$ cat src/rtl/msg_arbiter.sv
// Round-robin packet arbiter: per-source FIFOs feed one registered message output,
// forwarding whole header+body packets from one source at a time.
module msg_arbiter #(
    parameter int N_IN      = 4,
    parameter int MSG_WIDTH = 32,
    parameter int LEN_WIDTH = 8,
    parameter int FIFO_LOG2 = 4
) (
    input  logic                      clk,
    input  logic                      rst,
    input  logic [N_IN*MSG_WIDTH-1:0] in_msg,
    input  logic [N_IN-1:0]           in_msg_nd,
    output logic [MSG_WIDTH-1:0]      out_msg,
    output logic                      out_msg_nd,
    output logic                      error,
    output logic [N_IN-1:0]           error_src
);

    localparam int DEPTH = 1 << FIFO_LOG2;
    localparam int CNT_W = FIFO_LOG2 + 1;
    localparam int IDX_W = (N_IN > 1) ? $clog2(N_IN) : 1;

    typedef enum logic {IDLE, SEND} state_t;

    function automatic logic is_header(input logic [MSG_WIDTH-1:0] w);
        is_header = w[MSG_WIDTH-1];
    endfunction

    function automatic logic [LEN_WIDTH-1:0] hdr_len(input logic [MSG_WIDTH-1:0] w);
        hdr_len = w[MSG_WIDTH-2 -: LEN_WIDTH];
    endfunction

    function automatic logic [IDX_W-1:0] wrap_inc(input logic [IDX_W-1:0] v);
        wrap_inc = (int'(v) == N_IN - 1) ? '0 : v + 1'b1;
    endfunction

    logic [MSG_WIDTH-1:0] mem    [N_IN][DEPTH];
    logic [FIFO_LOG2-1:0] wr_ptr [N_IN];
    logic [FIFO_LOG2-1:0] rd_ptr [N_IN];
    logic [CNT_W-1:0]     cnt    [N_IN];

    logic [N_IN-1:0]      empty, full, pop, wr_en, drop, err_set;
    state_t               state, state_nxt;
    logic [IDX_W-1:0]     rr, rr_nxt, grant, grant_nxt, scan_sel, cur;
    logic                 scan_hit;
    logic [LEN_WIDTH-1:0] rem, rem_nxt;
    logic [MSG_WIDTH-1:0] head_word, out_msg_nxt;
    logic                 out_nd_nxt;
    logic [N_IN-1:0]      error_src_nxt;

    // A full FIFO still accepts a word when its head is popped in the same cycle
    always_comb begin
        for (int i = 0; i < N_IN; i++) begin
            empty[i] = (cnt[i] == '0);
            full[i]  = (cnt[i] == CNT_W'(DEPTH));
            wr_en[i] = in_msg_nd[i] && (!full[i] || pop[i]);
            drop[i]  = in_msg_nd[i] && full[i] && !pop[i];
        end
    end

    always_comb begin
        logic [IDX_W-1:0] idx_v;
        int idx;
        scan_hit = 1'b0;
        scan_sel = '0;
        idx      = 0;
        idx_v    = '0;
        for (int k = 0; k < N_IN; k++) begin
            idx = int'(rr) + k;
            if (idx >= N_IN) idx = idx - N_IN;
            idx_v = IDX_W'(idx);
            if (!scan_hit && !empty[idx_v]) begin
                scan_hit = 1'b1;
                scan_sel = idx_v;
            end
        end
    end

    assign cur       = (state == SEND) ? grant : scan_sel;
    assign head_word = mem[cur][rd_ptr[cur]];

    always_comb begin
        state_nxt   = state;
        rr_nxt      = rr;
        grant_nxt   = grant;
        rem_nxt     = rem;
        pop         = '0;
        err_set     = '0;
        out_nd_nxt  = 1'b0;
        out_msg_nxt = out_msg;
        case (state)
            IDLE: begin
                if (scan_hit) begin
                    pop[scan_sel] = 1'b1;
                    if (is_header(head_word)) begin
                        out_nd_nxt  = 1'b1;
                        out_msg_nxt = head_word;
                        grant_nxt   = scan_sel;
                        rem_nxt     = hdr_len(head_word);
                        if (hdr_len(head_word) != '0) state_nxt = SEND;
                        else                          rr_nxt    = wrap_inc(scan_sel);
                    end else begin
                        // Orphan body word with no header: discard it
                        err_set[scan_sel] = 1'b1;
                    end
                end
            end
            SEND: begin
                if (!empty[grant]) begin
                    if (is_header(head_word)) begin
                        // Packet was shorter than its header claimed; leave the new header queued
                        err_set[grant] = 1'b1;
                        state_nxt      = IDLE;
                        rr_nxt         = wrap_inc(grant);
                    end else begin
                        pop[grant]  = 1'b1;
                        out_nd_nxt  = 1'b1;
                        out_msg_nxt = head_word;
                        rem_nxt     = rem - 1'b1;
                        if (rem == LEN_WIDTH'(1)) begin
                            state_nxt = IDLE;
                            rr_nxt    = wrap_inc(grant);
                        end
                    end
                end
            end
            default: state_nxt = IDLE;
        endcase
    end

    assign error_src_nxt = error_src | err_set | drop;

    always_ff @(posedge clk) begin
        for (int i = 0; i < N_IN; i++) begin
            if (wr_en[i]) mem[i][wr_ptr[i]] <= in_msg[i*MSG_WIDTH +: MSG_WIDTH];
        end
    end

    always_ff @(posedge clk) begin
        if (rst) begin
            for (int i = 0; i < N_IN; i++) begin
                wr_ptr[i] <= '0;
                rd_ptr[i] <= '0;
                cnt[i]    <= '0;
            end
            state      <= IDLE;
            rr         <= '0;
            grant      <= '0;
            rem        <= '0;
            out_msg    <= '0;
            out_msg_nd <= 1'b0;
            error_src  <= '0;
            error      <= 1'b0;
        end else begin
            for (int i = 0; i < N_IN; i++) begin
                if (wr_en[i]) wr_ptr[i] <= wr_ptr[i] + 1'b1;
                if (pop[i])   rd_ptr[i] <= rd_ptr[i] + 1'b1;
                case ({wr_en[i], pop[i]})
                    2'b10:   cnt[i] <= cnt[i] + 1'b1;
                    2'b01:   cnt[i] <= cnt[i] - 1'b1;
                    default: cnt[i] <= cnt[i];
                endcase
            end
            state      <= state_nxt;
            rr         <= rr_nxt;
            grant      <= grant_nxt;
            rem        <= rem_nxt;
            out_msg    <= out_msg_nxt;
            out_msg_nd <= out_nd_nxt;
            error_src  <= error_src_nxt;
            error      <= |error_src_nxt;
        end
    end

endmodule

$ cat config.mk
export PLATFORM = ihp-sg13g2
export DESIGN_NAME = msg_arbiter
export DESIGN_NICKNAME = d
export VERILOG_FILES = /design/src/rtl/msg_arbiter.sv
export SDC_FILE = /design/constraint.sdc
export NUM_CORES = 2
export LEC_CHECK = 0
export BUFFER_PORTS_ARGS = -buffer_cell sg13g2_buf_1
export CORE_UTILIZATION = 62
export DETAILED_ROUTE_END_ITERATION = 10
export MAX_ROUTING_LAYER = Metal4
export PLACE_DENSITY = 0.82
export SLEW_MARGIN = 30
export SYNTH_ARGS = -nofsm -noshare
export SYNTH_HDL_FRONTEND = slang
export SYNTH_SLANG_ARGS = --single-unit
$ cat constraint.sdc
create_clock -name clk -period 4.3 [get_ports clk]
set_input_delay 0.43 -clock clk [delete_from_list [all_inputs] [get_ports clk]]
set_output_delay 0.43 -clock clk [all_outputs]
set_load 0.05 [all_outputs]
==> flow_summary.toml <==
[timing]
setup_viol = 0
hold_viol_final = 0
fmax_mhz = 233
max_slew_margin = 0.733
finalWorstSetupSlack_ps = 1.89
holdWs_ps = 177
worst_pin_slew_ps = 669
period_share = 1.00
fin_crit_ps = 4300
clock_skew_ps = 21.1
drv_fanout = 1
slew_violations = 0

[die]
core-area_sq_um = 307000
dieArea_sq_um = 350000
rows = 146
initial_core_util = 0.626
pin_count = 172
tap_cells = 0
fp.dieH_um = 592
dieWidth_um = 592

[clock_network]
numCtsBuffers = 350
clk_path_buf_depth = 4
holdBufCountCts = 0
ctsRootBufferMaster = "buf_16"
cts_tree = "built"
cts_sinks = 2151
clkLatencyLatePin_ps = 460
clkTransAtPathRegs_ps = 30
h-tree-depth = 6

[yosys]
synth_top_area_share = 0.549
yosys_warnings = 1
ys_seq_elements = 2151
netlist_area_sq_um = 192000
synth.distinct_cells = 38
synth_top_area_cell = "dfrbpq_1"
synthCells = 7411
synth_area_leaders = "dfrbpq_1 (55%), mux2_1 (28%), mux4_1 (5.5%)"
synth_seq_area_share = 0.549
synth_flop_cell = "dfrbpq_1"
avgSynthCellArea_sq_um = 25.9

[pwr]
p_int_w = 0.0611
p_comb_frac = 0.382
p_sw_w = 0.0228
p_leak_nw = 6930
clockPowerShare = 0.233
powerDensity_nw_per_um2 = 373
swShare = 0.272
vdd_drop_max_mv = 19.3
power_frac_seq = 0.385

[run]
timing.max_cap.violations = 0

[worst_hold_path]
worstHoldStart = "in_msg[3]"
whs_path_depth = 2
min_to = "mem[0][163]"
worst_hold_path_type = "in -> reg"

[critical_path]
cp-start-kind = "flop"
reg2reg_depth = 21
endpoint_kind = "flop"
rrSetupSlack_ps = 2
setup.worst_path.start = "cnt[2][0]"
cp.required_ps = 4630
crit_path_max_fanout = 8
critical_path_arrival_ps = 4630
crit_type = "reg -> reg"
reg2reg_to = "mem[0][61]"
rr_startpoint = "cnt[2][0]"

[detailed_routing]
wirelength_um = 435000
initialDrtViolationCount = 5065
vias = 67780
drc_errors = 0
post_drt_via_cell_ratio = 6.55
drt_pre_antenna_iters = 7
wire_per_inst_um = 42.1
detail-route-antenna-nets = 0

[finish]
fillers = 11591
area_growth_pct = 17.1
multi_input_area_sq_um = 74600
drive_gt1_frac = 0.0756
nets = 10434
ff_latch_area_sq_um = 105000
utilization = 0.733

[grt]
grt_use_total = 0.213
grt_max_degree = 17
grt_pass1_wl_um = 617000
grt_antenna_before_repair = 19
grt_pass1_vias = 70076
grt-ovfl-total = 0

[placed_design]
port_buffers = 171
dp.final_hpwl_um = 331000
dpl_worst_slack_ps = -192
gp_congestion = 0.741

[status]
failed_checks = "max-fanout violations"
status = "finished with violations"
-- through the flow --
| stage | area, sq um | power (W) | instances | setup TNS (ps) |
|---|---|---|---|---|
| 6_report | 225000 | 0.0839 | 10348 | 0 |
| 5_1_grt | 225000 | 0.0860 | 10347 | -36510 |
| 4_1_cts | 224000 | 0.0831 | 10311 | 0 |
| 3_5_place_dp | 206000 | 0.0635 | 9913 | -35480 |
| 3_3_place_gp | 206000 | 0.0631 | 9913 | -9220 |
| 2_1_floorplan | 208000 | 0.0566 | 9561 | 0 |
-- flip-flops by register name, indices dropped and copies added, names as in the netlist --
register,flops
mem,2048
out_msg,32
cnt,20
rd_ptr,16
wr_ptr,16
rem,8
error_src,4
grant,2
rr,2
error,1
out_msg_nd,1
state,1
-- Yosys cell counts, types with 5 or more instances --
master    instances
nand2_1         150
dfrbpq_1       2151
a21o_1           18
nand3b_1          6
a21oi_1         101
o21ai_1          94
inv_1            84
nor2b_1          36
buf_16           35
buf_8           167
nand4_1          25
nor2_2            7
and3_1           15
xor2_1            8
or4_1             8
and2_1           37
nor4_2            6
or3_1             9
nor2_1          141
a22oi_1          45
buf_1           416
a21oi_2           5
mux4_1          275
buf_2           138
nor3_1           43
nor4_1           24
nand2b_1         50
a221oi_1         79
or2_1             9
xnor2_1          24
buf_4           127
and4_1            8
mux2_1         2974
nand3_1          91
-- worst max-delay path, cell delays in order, from the launching register on --
cell and delay, ps:
dfrbpq_1 250, nor4_2 210, nand2b_2 150, a22oi_1 250
nand4_1 280, a221oi_1 290, buf_4 210, buf_1 140
mux2_1 120, a21oi_1 70, o21ai_1 110, and4_1 180
a221oi_1 130, a21o_2 200, a221oi_1 510, buf_2 220
nor2_2 60, buf_1 130, nand3_1 60, buf_4 190
buf_1 220, mux2_1 200
-- logic make-up after synthesis --
family	count (synthesis)	share of synthesized area
other	1	0.0000378
flip-flops	2151	0.549
buffers and inverters	967	0.0630
AND/OR/NAND/NOR	669	0.0309
multiplexers	3249	0.336
AO/OA/AOI/OAI	342	0.0193
XOR/XNOR	32	0.00242
-- power groups by stage --
stage,Sequential [W],Combinational [W],Clock [W]
detailed placement,0.0324,0.0311,0
global route,0.0324,0.0334,0.0202
finish,0.0323,0.0320,0.0196
CTS,0.0322,0.0314,0.0194
global placement,0.0323,0.0308,0
floorplan,0.0320,0.0246,0
-- cell type report --
| cell class | instances | share of cell area |
|---|---|---|
| tie | 2151 | 0.0694 |
| clock inverter | 1 | 0.0000242 |
| sequential | 2151 | 0.469 |
| antenna | 10 | 0.000242 |
| inverter | 84 | 0.00203 |
| multi-input combinational | 4292 | 0.332 |
| clock buffer | 389 | 0.0785 |
| timing repair buffer | 1270 | 0.0492 |
-- cells in the final DEF, fill, tap and decap left out, types with 34 or more instances in the layout --
cell	n
nand2b_1	50
buf_1	909
o21ai_1	94
dfrbpq_1	2151
buf_4	116
nand3_1	91
a21oi_1	100
buf_16	391
nand2_1	150
nor3_1	42
nor2b_1	34
inv_1	85
tiehi	2151
mux2_1	2974
mux4_1	275
nor2_1	141
a221oi_1	79
buf_2	210
a22oi_1	45
-- repair_timing --
item,in CTS,in global routing
setup buffers,8,27
gates resized for setup,5,73
pin swaps,6,16
setup endpoints to repair,602,1558
-- worst max path at each step --
stage / to / slack [ps]
2_1_floorplan: mem[3][289] / 1180
3_3_place_gp: mem[0][236] / -130
3_5_place_dp: mem[0][236] / -190
4_1_cts: mem[0][340] / 10
5_1_grt: mem[0][116] / -120
6_report: mem[0][61] / 2
-- routing by layer --
metal | wire [um] | global-route usage | vias up | part of all wire
Metal1 | - | - | 32339 | -
Metal2 | 221000 | 0.376 | 32912 | 0.51
Metal3 | 188000 | 0.241 | 2529 | 0.43
Metal4 | 27100 | 0.0157 | 0 | 0.062
Metal5 | 0 | - | - | 0
Note: power is estimated with default switching activity, not from simulation.
